**config.mk**
```make
export PLATFORM = ihp-sg13g2
export DESIGN_NAME = vmul_issue_seq
export DESIGN_NICKNAME = d
export VERILOG_FILES = /design/src/rtl/vmul_issue_seq.sv
export SDC_FILE = /design/constraint.sdc
export NUM_CORES = 1
export LEC_CHECK = 0
export BUFFER_PORTS_ARGS = -buffer_cell sg13g2_buf_2
export CORE_ASPECT_RATIO = 0.5
export CORE_MARGIN = 20
export CORE_UTILIZATION = 30
export CTS_CLUSTER_SIZE = 5
export DETAILED_ROUTE_END_ITERATION = 6
export PLACE_DENSITY = 0.58
export SLEW_MARGIN = 20
export SYNTH_ARGS = -nofsm -noshare
export SYNTH_HDL_FRONTEND = slang
export SYNTH_SLANG_ARGS = --single-unit
```
**constraint.sdc**
```tcl
create_clock -name clk -period 1.8 [get_ports clk]
set_input_delay 0.18 -clock clk [delete_from_list [all_inputs] [get_ports clk]]
set_output_delay 0.18 -clock clk [all_outputs]
set_load 0.01 [all_outputs]
```
**src/rtl/vmul_issue_seq.sv**
```systemverilog
// Issue/collect stage in front of the fixed-latency vector multiplier: credit-gated request
// accept, tag pipe aligned to mul_out, FWFT result FIFO, last-tag drain. Optional perf counters: VMUL_ISSUE_PERF_EN.
module vmul_issue_seq #(
  parameter int MUL_LAT   = 3,
  parameter int RES_DEPTH = 4
) (
  input  logic        clk,
  input  logic        rst,
  input  logic        req_valid,
  output logic        req_ready,
  input  logic [31:0] req_a,
  input  logic [31:0] req_b,
  input  logic [1:0]  req_opcode,
  input  logic [1:0]  req_precision,
  input  logic        req_last,
  output logic [31:0] mul_a,
  output logic [31:0] mul_b,
  output logic [1:0]  mul_opcode,
  output logic [1:0]  mul_precision,
  input  logic [31:0] mul_out,
  output logic        res_valid,
  input  logic        res_ready,
  output logic [31:0] res_data,
  output logic        res_last,
  output logic        res_err,
  output logic        busy,
`ifdef VMUL_ISSUE_PERF_EN
  output logic [31:0] perf_issued,
  output logic [31:0] perf_stall,
`endif
  output logic        done
);
  localparam int AW = $clog2(RES_DEPTH);
  localparam int CW = AW + 1;

  typedef enum logic [1:0] {IDLE, BUSY, DRAIN} state_e;
  typedef struct packed { logic vld; logic last; logic err; } tag_t;
  typedef struct packed { logic [31:0] data; logic last; logic err; } res_t;

  state_e              state_q;
  tag_t [MUL_LAT:0]    tag_pipe_q;
  res_t                mem_q [RES_DEPTH];
  res_t                head;
  logic [CW-1:0]       wptr_q, rptr_q, inflight_q, fifo_cnt, credits;
  logic                accept, pop, fifo_wr, done_q;

  // Credits come only from registered counts, so a same-cycle pop frees nothing until next cycle.
  assign fifo_cnt  = wptr_q - rptr_q;
  assign credits   = CW'(RES_DEPTH) - fifo_cnt - inflight_q;
  assign req_ready = (state_q != DRAIN) && (credits != '0);
  assign accept    = req_valid && req_ready;
  assign res_valid = (fifo_cnt != '0);
  assign pop       = res_valid && res_ready;
  assign fifo_wr   = tag_pipe_q[MUL_LAT].vld;
  assign head      = mem_q[rptr_q[AW-1:0]];
  assign res_data  = res_valid ? head.data : '0;
  assign res_last  = res_valid && head.last;
  assign res_err   = res_valid && head.err;
  assign busy      = (state_q != IDLE);
  assign done      = done_q;

  // Tail stage lines up with mul_out one edge after the multiplier's MUL_LAT edges.
  always_ff @(posedge clk or negedge rst) begin
    if (!rst) begin
      tag_pipe_q    <= '0;
      inflight_q    <= '0;
      wptr_q        <= '0;
      rptr_q        <= '0;
      mul_a         <= '0;
      mul_b         <= '0;
      mul_opcode    <= '0;
      mul_precision <= '0;
    end else begin
      tag_pipe_q[0] <= accept ? '{vld: 1'b1, last: req_last, err: (req_precision == 2'b11)} : '0;
      for (int i = 1; i <= MUL_LAT; i++) tag_pipe_q[i] <= tag_pipe_q[i-1];
      inflight_q <= inflight_q + CW'(accept) - CW'(fifo_wr);
      if (fifo_wr) wptr_q <= wptr_q + 1'b1;
      if (pop)     rptr_q <= rptr_q + 1'b1;
      if (accept) begin
        mul_a         <= req_a;
        mul_b         <= req_b;
        mul_opcode    <= req_opcode;
        mul_precision <= (req_precision == 2'b11) ? 2'b10 : req_precision;
      end
    end
  end

  always_ff @(posedge clk) begin
    if (fifo_wr)
      mem_q[wptr_q[AW-1:0]] <= '{data: tag_pipe_q[MUL_LAT].err ? 32'h0 : mul_out,
                                 last: tag_pipe_q[MUL_LAT].last,
                                 err:  tag_pipe_q[MUL_LAT].err};
  end

  always_ff @(posedge clk or negedge rst) begin
    if (!rst) begin
      state_q <= IDLE;
      done_q  <= 1'b0;
    end else begin
      done_q <= 1'b0;
      case (state_q)
        IDLE:  if (accept) state_q <= req_last ? DRAIN : BUSY;
        BUSY:  if (accept && req_last) state_q <= DRAIN;
               else if (!accept && inflight_q == '0 && fifo_cnt == '0) state_q <= IDLE;
        DRAIN: if (pop && head.last) begin
                 state_q <= IDLE;
                 done_q  <= 1'b1;
               end
        default: state_q <= IDLE;
      endcase
    end
  end

`ifdef VMUL_ISSUE_PERF_EN
  logic [31:0] perf_issued_q, perf_stall_q;
  always_ff @(posedge clk or negedge rst) begin
    if (!rst) begin
      perf_issued_q <= '0;
      perf_stall_q  <= '0;
    end else begin
      if (accept && !(&perf_issued_q)) perf_issued_q <= perf_issued_q + 1'b1;
      if (req_valid && !req_ready && !(&perf_stall_q)) perf_stall_q <= perf_stall_q + 1'b1;
    end
  end
  assign perf_issued = perf_issued_q;
  assign perf_stall  = perf_stall_q;
`endif
endmodule

```
==> summary.txt, run 1 <==
Post-route ant nets: 0
Pre-CTS setup slack: 0.0340 ns
Status: finished clean
Sequential area share after synthesis: 61.4%
GR Overflow Total: 0
Crit path DAT: 1.81 ns
CORE AREA: 59200 sq um
Cell Area, Synth: 18200 sq um
Final worst setup slack: 0.139 ns
Pin count of the biggest net entering global routing: 9
Synth warn: 1
Slowest CP cell: dfrbpq_1
Clock skew: 0.00604 ns
Worst skew pair latency: 0.27 ns
Net count reported at finish: 1350
Setup CP Type: reg2reg
CTS tree: done
Layout cell share with drive strength beyond 1: 23.6%
Final Core Density: 40.1%
Routed WL: 35.7 mm
Number of port buffers: 210
Reg clk slew, reported paths: 0.02 ns
Vias in the first global route: 7414
Drt first pass iters: 4
Row count: 45
Actual slew at the worst max-slew pin: 0.286 ns
Root buf cell: buf_16
Reg2Reg Capture Point: mul_b[17]
Clock tree buffer depth: 3
Fin crit period: 1.66 ns
Overall Global Routing Usage: 5.51%
Slowest cell delay on critical path: 0.25 ns
CTS Hold Buffers Added: 0
MaxCap Viol Count: 0
Worst Setup End Kind: flop
Final Cycle Share: 92.3%
Io pins: 211
Total negative setup slack: 0 ns
Worst r2r path cells: 9
Most frequent cells in the layout: 227 x dfrbpq_1, 227 x buf_2, 136 x tiehi
Setup violators final: 0
Slew Limit Headroom: 88.6%
RSZ-0062 raised after global routing: no
Pins over their fanout limit: 0
FF+latch count, synth: 228
Fin. Hold Viols: 0
WHS Endpoint: tag_pipe_q[0]
Cell variety after synth: 29
Worst Hold Launch: req_precision[1]
TritonCTS buffer count: 55
Reg-to-reg slack, setup: 0.14 ns
Deepest level of the CTS H-tree: 3
DIE WIDTH: 388 um
Detailed Route Iter0 Violations: 225
Critical Path Start Type: flop
Synthesis-to-layout area growth: 30.3%
Antenna violations before repair: 0
Final Max Tran Viols: 0
DP HPWL: 27.7 mm
Syn_area_per_cell: 22.7 sq um
Worst path cell trace: nor2b_1 > xnor2_1 > and4_1 > nand3b_1 > nand3_1 > buf_8 > buf_4 > buf_2 > mux2_1
Worst r2r src: rptr_q[0]
DR vias: 6905
Gate count after technology mapping: 800
Synth Flop Type: dfrbpq_1
Drt drc: 0
Vias per inst: 5.54
Critical path fanouts, max: 8
Clk sinks: 228
N_taps: 0
Die area: 83200 sq um
Required time worst endpoint: 1.95 ns
Final Wtd Congestion: 0.502
Diodes inserted: 0
Hold Path Cell Cnt: 2
Die Y: 214 um
HP Class: in2reg
Initial core utilization: 30.7%
F_max: 602 MHz
Drt wl/cell: 28.7 um
First-pass GRT wire length: 53.7 mm
## sequential cells by signal (all words and copies together) (netlist names), 3 cells and up
signal,flops
mul_a,32
mem_q,136
wptr_q,3
mul_b,32
rptr_q,3
tag_pipe_q,11
inflight_q,3
## synth_stat cells (3+ instances only)
cell type | number | area (sq um)
nor4_1 | 4 | 43.5
mux4_1 | 34 | 1300
inv_1 | 3 | 16.3
buf_16 | 9 | 408
nor2b_1 | 6 | 54.4
xnor2_1 | 15 | 218
or2_1 | 3 | 27.2
nand2_1 | 134 | 973
o21ai_1 | 129 | 1170
nand4_1 | 3 | 32.7
buf_1 | 49 | 356
nor3_1 | 3 | 27.2
nor2_1 | 3 | 21.8
nand3_1 | 4 | 36.3
and2_1 | 37 | 336
nand2b_1 | 42 | 381
mux2_1 | 80 | 1450
dfrbpq_1 | 228 | 11200
## worst max-delay path, delay by kind of cell, from the launching register on
family,cells,cell delay (ns)
xor gates and xnor gates,1,0.16
and+or+nand+nor,4,0.57
buffers and inverters,3,0.38
muxes,1,0.19
DFF,1,0.25
## stage by stage
| step | hold WS [ns] | cell area (sq um) | cells |
|---|---|---|---|
| after CTS | 0.0632 | 23700 | 1245 |
| after global placement | 0.185 | 21100 | 1185 |
| after detailed placement | 0.184 | 21100 | 1185 |
| final | 0.0913 | 23700 | 1246 |
| after global routing | 0.0534 | 23700 | 1246 |
| after floorplan | 0.184 | 19200 | 935 |
## worst max path at each step
stage                         start           end  depth (start not counted)
after floorplan           wptr_q[1]      mul_a[0]                         10
after global placement    rptr_q[1]     mul_b[24]                          9
after detailed placement  rptr_q[1]     mul_b[17]                          9
after CTS                 rptr_q[1]  res_data[17]                          6
after global routing      rptr_q[0]     mul_b[21]                          9
final                     rptr_q[0]     mul_b[17]                          9
## kinds of logic after synthesis
family,synth area share (%)
other cells,0.0399
simple gates,10.9
buf+inv,4.60
mux,15.1
xor+xnor,1.36
compound gates,6.64
flops,61.4
## area by class of cell
type / count / area [sq um]
Clock inverter: 1 / 7.26
Sequential cell: 228 / 11200
Timing Repair Buffer: 315 / 2750
Clock buffer: 57 / 2590
Multi-Input combinational cell: 506 / 6200
Tie cell: 136 / 987
Fill cell: 3558 / 35500
Inverter: 3 / 16.3
## layer usage
metal | vias up | wire (um) | part of all wire, % | global-route usage [%]
Metal1 | 3740 | - | - | -
Metal2 | 3131 | 22500 | 63 | 15.0
Metal3 | 34 | 12900 | 36 | 7.83
Metal4 | 0 | 218 | 0.61 | 0
Metal5 | - | 0 | 0 | 0
## repair_timing
item / in CTS / in global routing
setup buffers: 2 / 1
pin swaps: 1 / 1
resized for setup: 4 / 5
endpoints found under the setup margin: 29 / 90
Power of run 1 is left out: the tool's default activity adds up to more than one toggle a clock period on the data nets, which glitch-free logic cannot reach.
==> run 2: changes to the inputs <==
Clock period 1.8 ns to 2 ns, I/O delays scaled along.
==> summary.txt, run 2 (synthesis gave the netlist of run 1 again) <==
Hold Path Cell Cnt: 2 (unchanged)
Drt first pass iters: 4 (unchanged)
MaxCap Viol Count: 0 (unchanged)
CORE AREA: 59200 sq um (unchanged)
Clock skew: 0.00345 ns (was 0.00604 ns)
Row count: 45 (unchanged)
Critical path fanouts, max: 8 (unchanged)
Synthesis-to-layout area growth: 29.7% (was 30.3%)
Required time worst endpoint: 2.14 ns (was 1.95 ns)
Worst Setup End Kind: flop (unchanged)
Drt drc: 0 (unchanged)
DIE WIDTH: 388 um (unchanged)
Metal2 wire length: 22.6 mm (was 22.5 mm)
Routed WL: 35.3 mm (was 35.7 mm)
Status: finished clean (unchanged)
TritonCTS buffer count: 55 (unchanged)
Reg clk slew, reported paths: 0.02 ns (about the same)
Drt wl/cell: 28.5 um (was 28.7 um)
Fin crit period: 1.85 ns (was 1.66 ns)
F_max: 542 MHz (was 602 MHz)
Die area: 83200 sq um (unchanged)
First-pass GRT wire length: 53.7 mm (about the same)
Layout cell share with drive strength beyond 1: 22.3% (was 23.6%)
Antenna violations before repair: 0 (unchanged)
Deepest level of the CTS H-tree: 3 (unchanged)
DP HPWL: 27.4 mm (was 27.7 mm)
Critical Path Start Type: flop (unchanged)
Pins over their fanout limit: 0 (unchanged)
Actual slew at the worst max-slew pin: 0.304 ns (was 0.286 ns)
Slowest cell delay on critical path: 0.24 ns (was 0.25 ns)
Die Y: 214 um (unchanged)
Postcts setup bufs: 0 (was 2)
Initial core utilization: 30.7% (unchanged)
Slowest CP cell: xnor2_1 (was dfrbpq_1)
Net count reported at finish: 1343 (was 1350)
Reg-to-reg slack, setup: 0.15 ns (was 0.14 ns)
Clock tree buffer depth: 3 (unchanged)
Worst skew pair latency: 0.26 ns (was 0.27 ns)
Io pins: 211 (unchanged)
Diodes inserted: 0 (unchanged)
Final Cycle Share: 92.3% (about the same)
Fin. Hold Viols: 0 (unchanged)
Crit path DAT: 1.99 ns (was 1.81 ns)
Total negative setup slack: 0 ns (unchanged)
Wire length on Metal4: 264 um (was 218 um)
N_taps: 0 (unchanged)
CTS tree: done (unchanged)
Vias in the first global route: 7471 (was 7414)
GR Overflow Total: 0 (unchanged)
Slew Limit Headroom: 87.9% (was 88.6%)
Worst r2r src: rptr_q[1] (was rptr_q[0])
Metal3 WL: 12.4 mm (was 12.9 mm)
DR vias: 6892 (was 6905)
RSZ-0062 raised after global routing: no (unchanged)
Worst r2r path cells: 9 (unchanged)
Reg2Reg Capture Point: mul_a[2] (was mul_b[17])
Setup CP Type: reg2reg (unchanged)
Max reg flops: 136 (unchanged)
Fillers: 3538 (was 3558)
Post-route ant nets: 0 (unchanged)
Pin count of the biggest net entering global routing: 9 (unchanged)
Most common cell after layout, fill and taps aside: dfrbpq_1
Clk sinks: 228 (unchanged)
Number of port buffers: 210 (unchanged)
Final Wtd Congestion: 0.504 (was 0.502)
Worst Hold Launch: req_last (was req_precision[1])
Root buf cell: buf_16 (unchanged)
Most frequent cells in the layout: 228 x dfrbpq_1, 215 x buf_2, 136 x tiehi (was 227 x dfrbpq_1, 227 x buf_2, 136 x tiehi)
WHS Endpoint: tag_pipe_q[1] (was tag_pipe_q[0])
CP most frequent cell: xnor2_1
HP Class: in2reg (unchanged)
Worst path cell trace: xnor2_1 > xnor2_1 > and4_1 > nand3b_1 > nand3_1 > buf_8 > buf_2 > buf_1 > mux2_1 (was nor2b_1 > xnor2_1 > and4_1 > nand3b_1 > nand3_1 > buf_8 > buf_4 > buf_2 > mux2_1)
Vias per inst: 5.56 (was 5.54)
Detailed Route Iter0 Violations: 251 (was 225)
Overall Global Routing Usage: 5.46% (was 5.51%)
Setup violators final: 0 (unchanged)
Final Max Tran Viols: 0 (unchanged)
-- run 2: changes by cell type in the layout (fill, tap and decap cells not counted) --
cell      previous run  this run
nor4_1               3         4
buf_4                5         1
buf_1               82        91
dfrbpq_1           227       228
buf_2              227       215
nor4_2               1         0
dfrbpq_2             1         0
-- run 2: worst max-delay path: cells and delay by family (launching register included) --
kind	cells	cell delay [ns]
xor+xnor	2	0.44
simple gates	3	0.39
buf+inv	3	0.46
mux	1	0.21
flops	1	0.23
-- run 2: repair_timing --
item	4_1_cts	5_1_grt
hold buffers	0	0
gates resized for setup	3	1
endpoints found under the setup margin	15	6
-- run 2: area by class of cell --
type                            count  area (sq um)  share of cell area, %
Multi-Input combinational cell    506          6190                   26.2
Sequential cell                   228         11200                   47.3
Inverter                            3          16.3                 0.0692
Tie cell                          136           987                   4.18
Clock buffer                       57          2590                   11.0
Clock inverter                      1          7.26                 0.0308
Timing Repair Buffer              308          2650                   11.2
-- run 2: how the worst max path moves through the flow --
stage | from | end | slack, ns | cells past startpoint
finish | rptr_q[1] | mul_a[2] | 0.15 | 9
global route | rptr_q[1] | mul_a[4] | 0.05 | 9
CTS | rptr_q[0] | res_data[12] | 0.04 | 5
detailed placement | rptr_q[1] | mul_b[30] | 0.20 | 9
global placement | rptr_q[1] | mul_b[30] | 0.24 | 9
floorplan | wptr_q[1] | mul_a[0] | 0.53 | 10
-- run 2: stage by stage --
stage / std cells / setup slack [ns] / hold WS, ns / area [sq um] / util [%]
floorplan: 935 / 0.529 / 0.184 / 19200 / -
global placement: 1181 / 0.235 / 0.185 / 21000 / 35.5
detailed placement: 1181 / 0.196 / 0.184 / 21000 / 35.5
CTS: 1239 / 0.0352 / 0.0902 / 23600 / 39.9
global route: 1239 / 0.0484 / 0.0910 / 23600 / 39.9
finish: 1239 / 0.154 / 0.116 / 23600 / 39.9
-- run 2: metal layers --
metal	vias to the layer above	track usage (%)	share of wire, %
Metal1	3719	-	-
Metal2	3114	15.1	64
Metal3	57	7.51	35
Metal4	2	0	0.75
Metal5	-	0	0.020
Power of run 2 is left out for the same reason.
==> run 3: changes to the inputs <==
Settings changed: SETUP_SLACK_MARGIN set to 0.3.
==> summary.txt, run 3 (synthesis gave the netlist of run 1 again) <==
Crit path DAT: 1.74 ns (was 1.99 ns)
Slowest cell delay on critical path: 0.21 ns (was 0.24 ns)
Drt drc: 0 (unchanged)
Routed WL: 35.4 mm (was 35.3 mm)
Root buf cell: buf_16 (unchanged)
Initial core utilization: 30.7% (unchanged)
Area after DPL: 21000 sq um (unchanged)
Required time worst endpoint: 2.14 ns (about the same)
CTS Hold Buffers Added: 0 (unchanged)
Actual slew at the worst max-slew pin: 0.242 ns (was 0.304 ns)
Detailed Route Iter0 Violations: 239 (was 251)
Clock skew: 0.00337 ns (was 0.00345 ns)
TritonCTS buffer count: 55 (unchanged)
CP Launch Point: rptr_q[1] (unchanged)
Status: finished clean (unchanged)
Vias per inst: 5.54 (was 5.56)
RSZ-0062 raised after global routing: yes (was no)
Final instance area: 23800 sq um (was 23600 sq um)
Drt wl/cell: 28.5 um (about the same)
Critical Path Start Type: flop (unchanged)
CTS tree: done (unchanged)
Most frequent cells in the layout: 225 x dfrbpq_1, 221 x buf_2, 136 x tiehi (was 228 x dfrbpq_1, 215 x buf_2, 136 x tiehi)
Crit path buf inv count: 4 (was 3)
Synthesis-to-layout area growth: 30.7% (was 29.7%)
Antenna violations before repair: 0 (unchanged)
Fin crit period: 1.59 ns (was 1.85 ns)
Final Cycle Share: 79.7% (was 92.3%)
Worst path cell trace: xnor2_1 > buf_2 > xnor2_1 > and4_1 > nand3b_1 > nand3_1 > buf_8 > buf_1 > buf_1 > mux2_1 (was xnor2_1 > xnor2_1 > and4_1 > nand3b_1 > nand3_1 > buf_8 > buf_2 > buf_1 > mux2_1)
Deepest level of the CTS H-tree: 3 (unchanged)
HP Class: in2reg (unchanged)
Slowest CP cell: and4_1 (was xnor2_1)
Fin. Hold Viols: 0 (unchanged)
Reg clk slew, reported paths: 0.02 ns (about the same)
F_max: 627 MHz (was 542 MHz)
Worst skew pair latency: 0.26 ns (about the same)
Io pins: 211 (unchanged)
N_taps: 0 (unchanged)
Drt first pass iters: 4 (unchanged)
Post-route ant nets: 0 (unchanged)
Diodes inserted: 0 (unchanged)
GR Overflow Total: 0 (unchanged)
Setup violators final: 0 (unchanged)
Max reg flops: 136 (unchanged)
Worst Hold Launch: req_precision[0] (was req_last)
Final Max Tran Viols: 0 (unchanged)
Critical path fanouts, max: 6 (was 8)
Clk sinks: 228 (unchanged)
Pin count of the biggest net entering global routing: 9 (unchanged)
Row count: 45 (unchanged)
DIE WIDTH: 388 um (unchanged)
Clock tree buffer depth: 3 (unchanged)
Worst r2r src: rptr_q[1] (unchanged)
Overall Global Routing Usage: 5.46% (about the same)
Vias in the first global route: 7482 (was 7471)
Die area: 83200 sq um (unchanged)
Most common cell after layout, fill and taps aside: dfrbpq_1 (unchanged)
First-pass GRT wire length: 53.7 mm (about the same)
Layout cell share with drive strength beyond 1: 24.1% (was 22.3%)
Total negative setup slack: 0 ns (unchanged)
Net count reported at finish: 1347 (was 1343)
Slew Limit Headroom: 90.3% (was 87.9%)
Number of port buffers: 210 (unchanged)
CORE AREA: 59200 sq um (unchanged)
CP delay by family, top: buffers and inverters (unchanged)
DP HPWL: 27.4 mm (unchanged)
Fillers: 3540 (was 3538)
Die Y: 214 um (unchanged)
DR vias: 6885 (was 6892)
MaxCap Viol Count: 0 (unchanged)
Worst Setup End Kind: flop (unchanged)
Setup CP Type: reg2reg (unchanged)
Pins over their fanout limit: 0 (unchanged)
Final Wtd Congestion: 0.504 (unchanged)
[run 3: cell types whose count changed in the layout (fill, tap and decap cells not counted)]
cell      previous run  this run
nand2_2              0         1
buf_1               91        77
a21oi_2              0         1
buf_8                1         6
nor2b_2              0         1
a21oi_1              1         0
buf_2              215       221
dfrbpq_1           228       225
dfrbpq_2             0         3
nor2b_1              6         5
nand2_1            134       133
buf_4                1         8
[run 3: routing by layer]
| metal | wire, um | GRT usage (%) | share of wire [%] |
|---|---|---|---|
| Metal2 | 22800 | 15.2 | 64 |
| Metal3 | 12500 | 7.51 | 35 |
| Metal4 | 203 | 0 | 0.57 |
| Metal5 | 7 | 0 | 0.020 |
[run 3: final timing paths]
check	slack (ns)	end	depth (start not counted)
min in group asynchronous	0.17	mul_a[13]	1
hold / removal	0.11	tag_pipe_q[0]	2
setup / recovery	0.41	mul_a[13]	10
max in group asynchronous	1.28	mul_b[26]	3
hold reg to reg	0.19	tag_pipe_q[5]	0
setup reg to reg	0.41	mul_a[13]	10
[run 3: metrics by stage]
step                hold WS [ns]  setup WS, ns  util [%]  std cells
finish                     0.115         0.406      40.2       1243
global route              0.0909         0.252      40.2       1243
CTS                       0.0902         0.307      40.0       1240
detailed placement         0.184         0.196      35.5       1181
global placement           0.185         0.235      35.5       1181
floorplan                  0.184         0.529         -        935
[run 3: layout make-up]
type	instances	area (sq um)	share of cell area, %
clock buffers	57	2590	10.9
clock inverters	1	7.26	0.0305
inverters	3	16.3	0.0686
multi-input cells	506	6200	26.1
flip-flops and latches	228	11200	47.0
tie cells	136	987	4.15
repair buffers	312	2820	11.9
[run 3: timing repair]
item | 4_1_cts | 5_1_grt
pin swaps | 1 | 7
setup buffers | 1 | 3
resized for setup | 21 | 23
hold endpoints to repair | 0 | 0
endpoints found under the setup margin | 70 | 97
Power of run 3 is left out for the same reason.
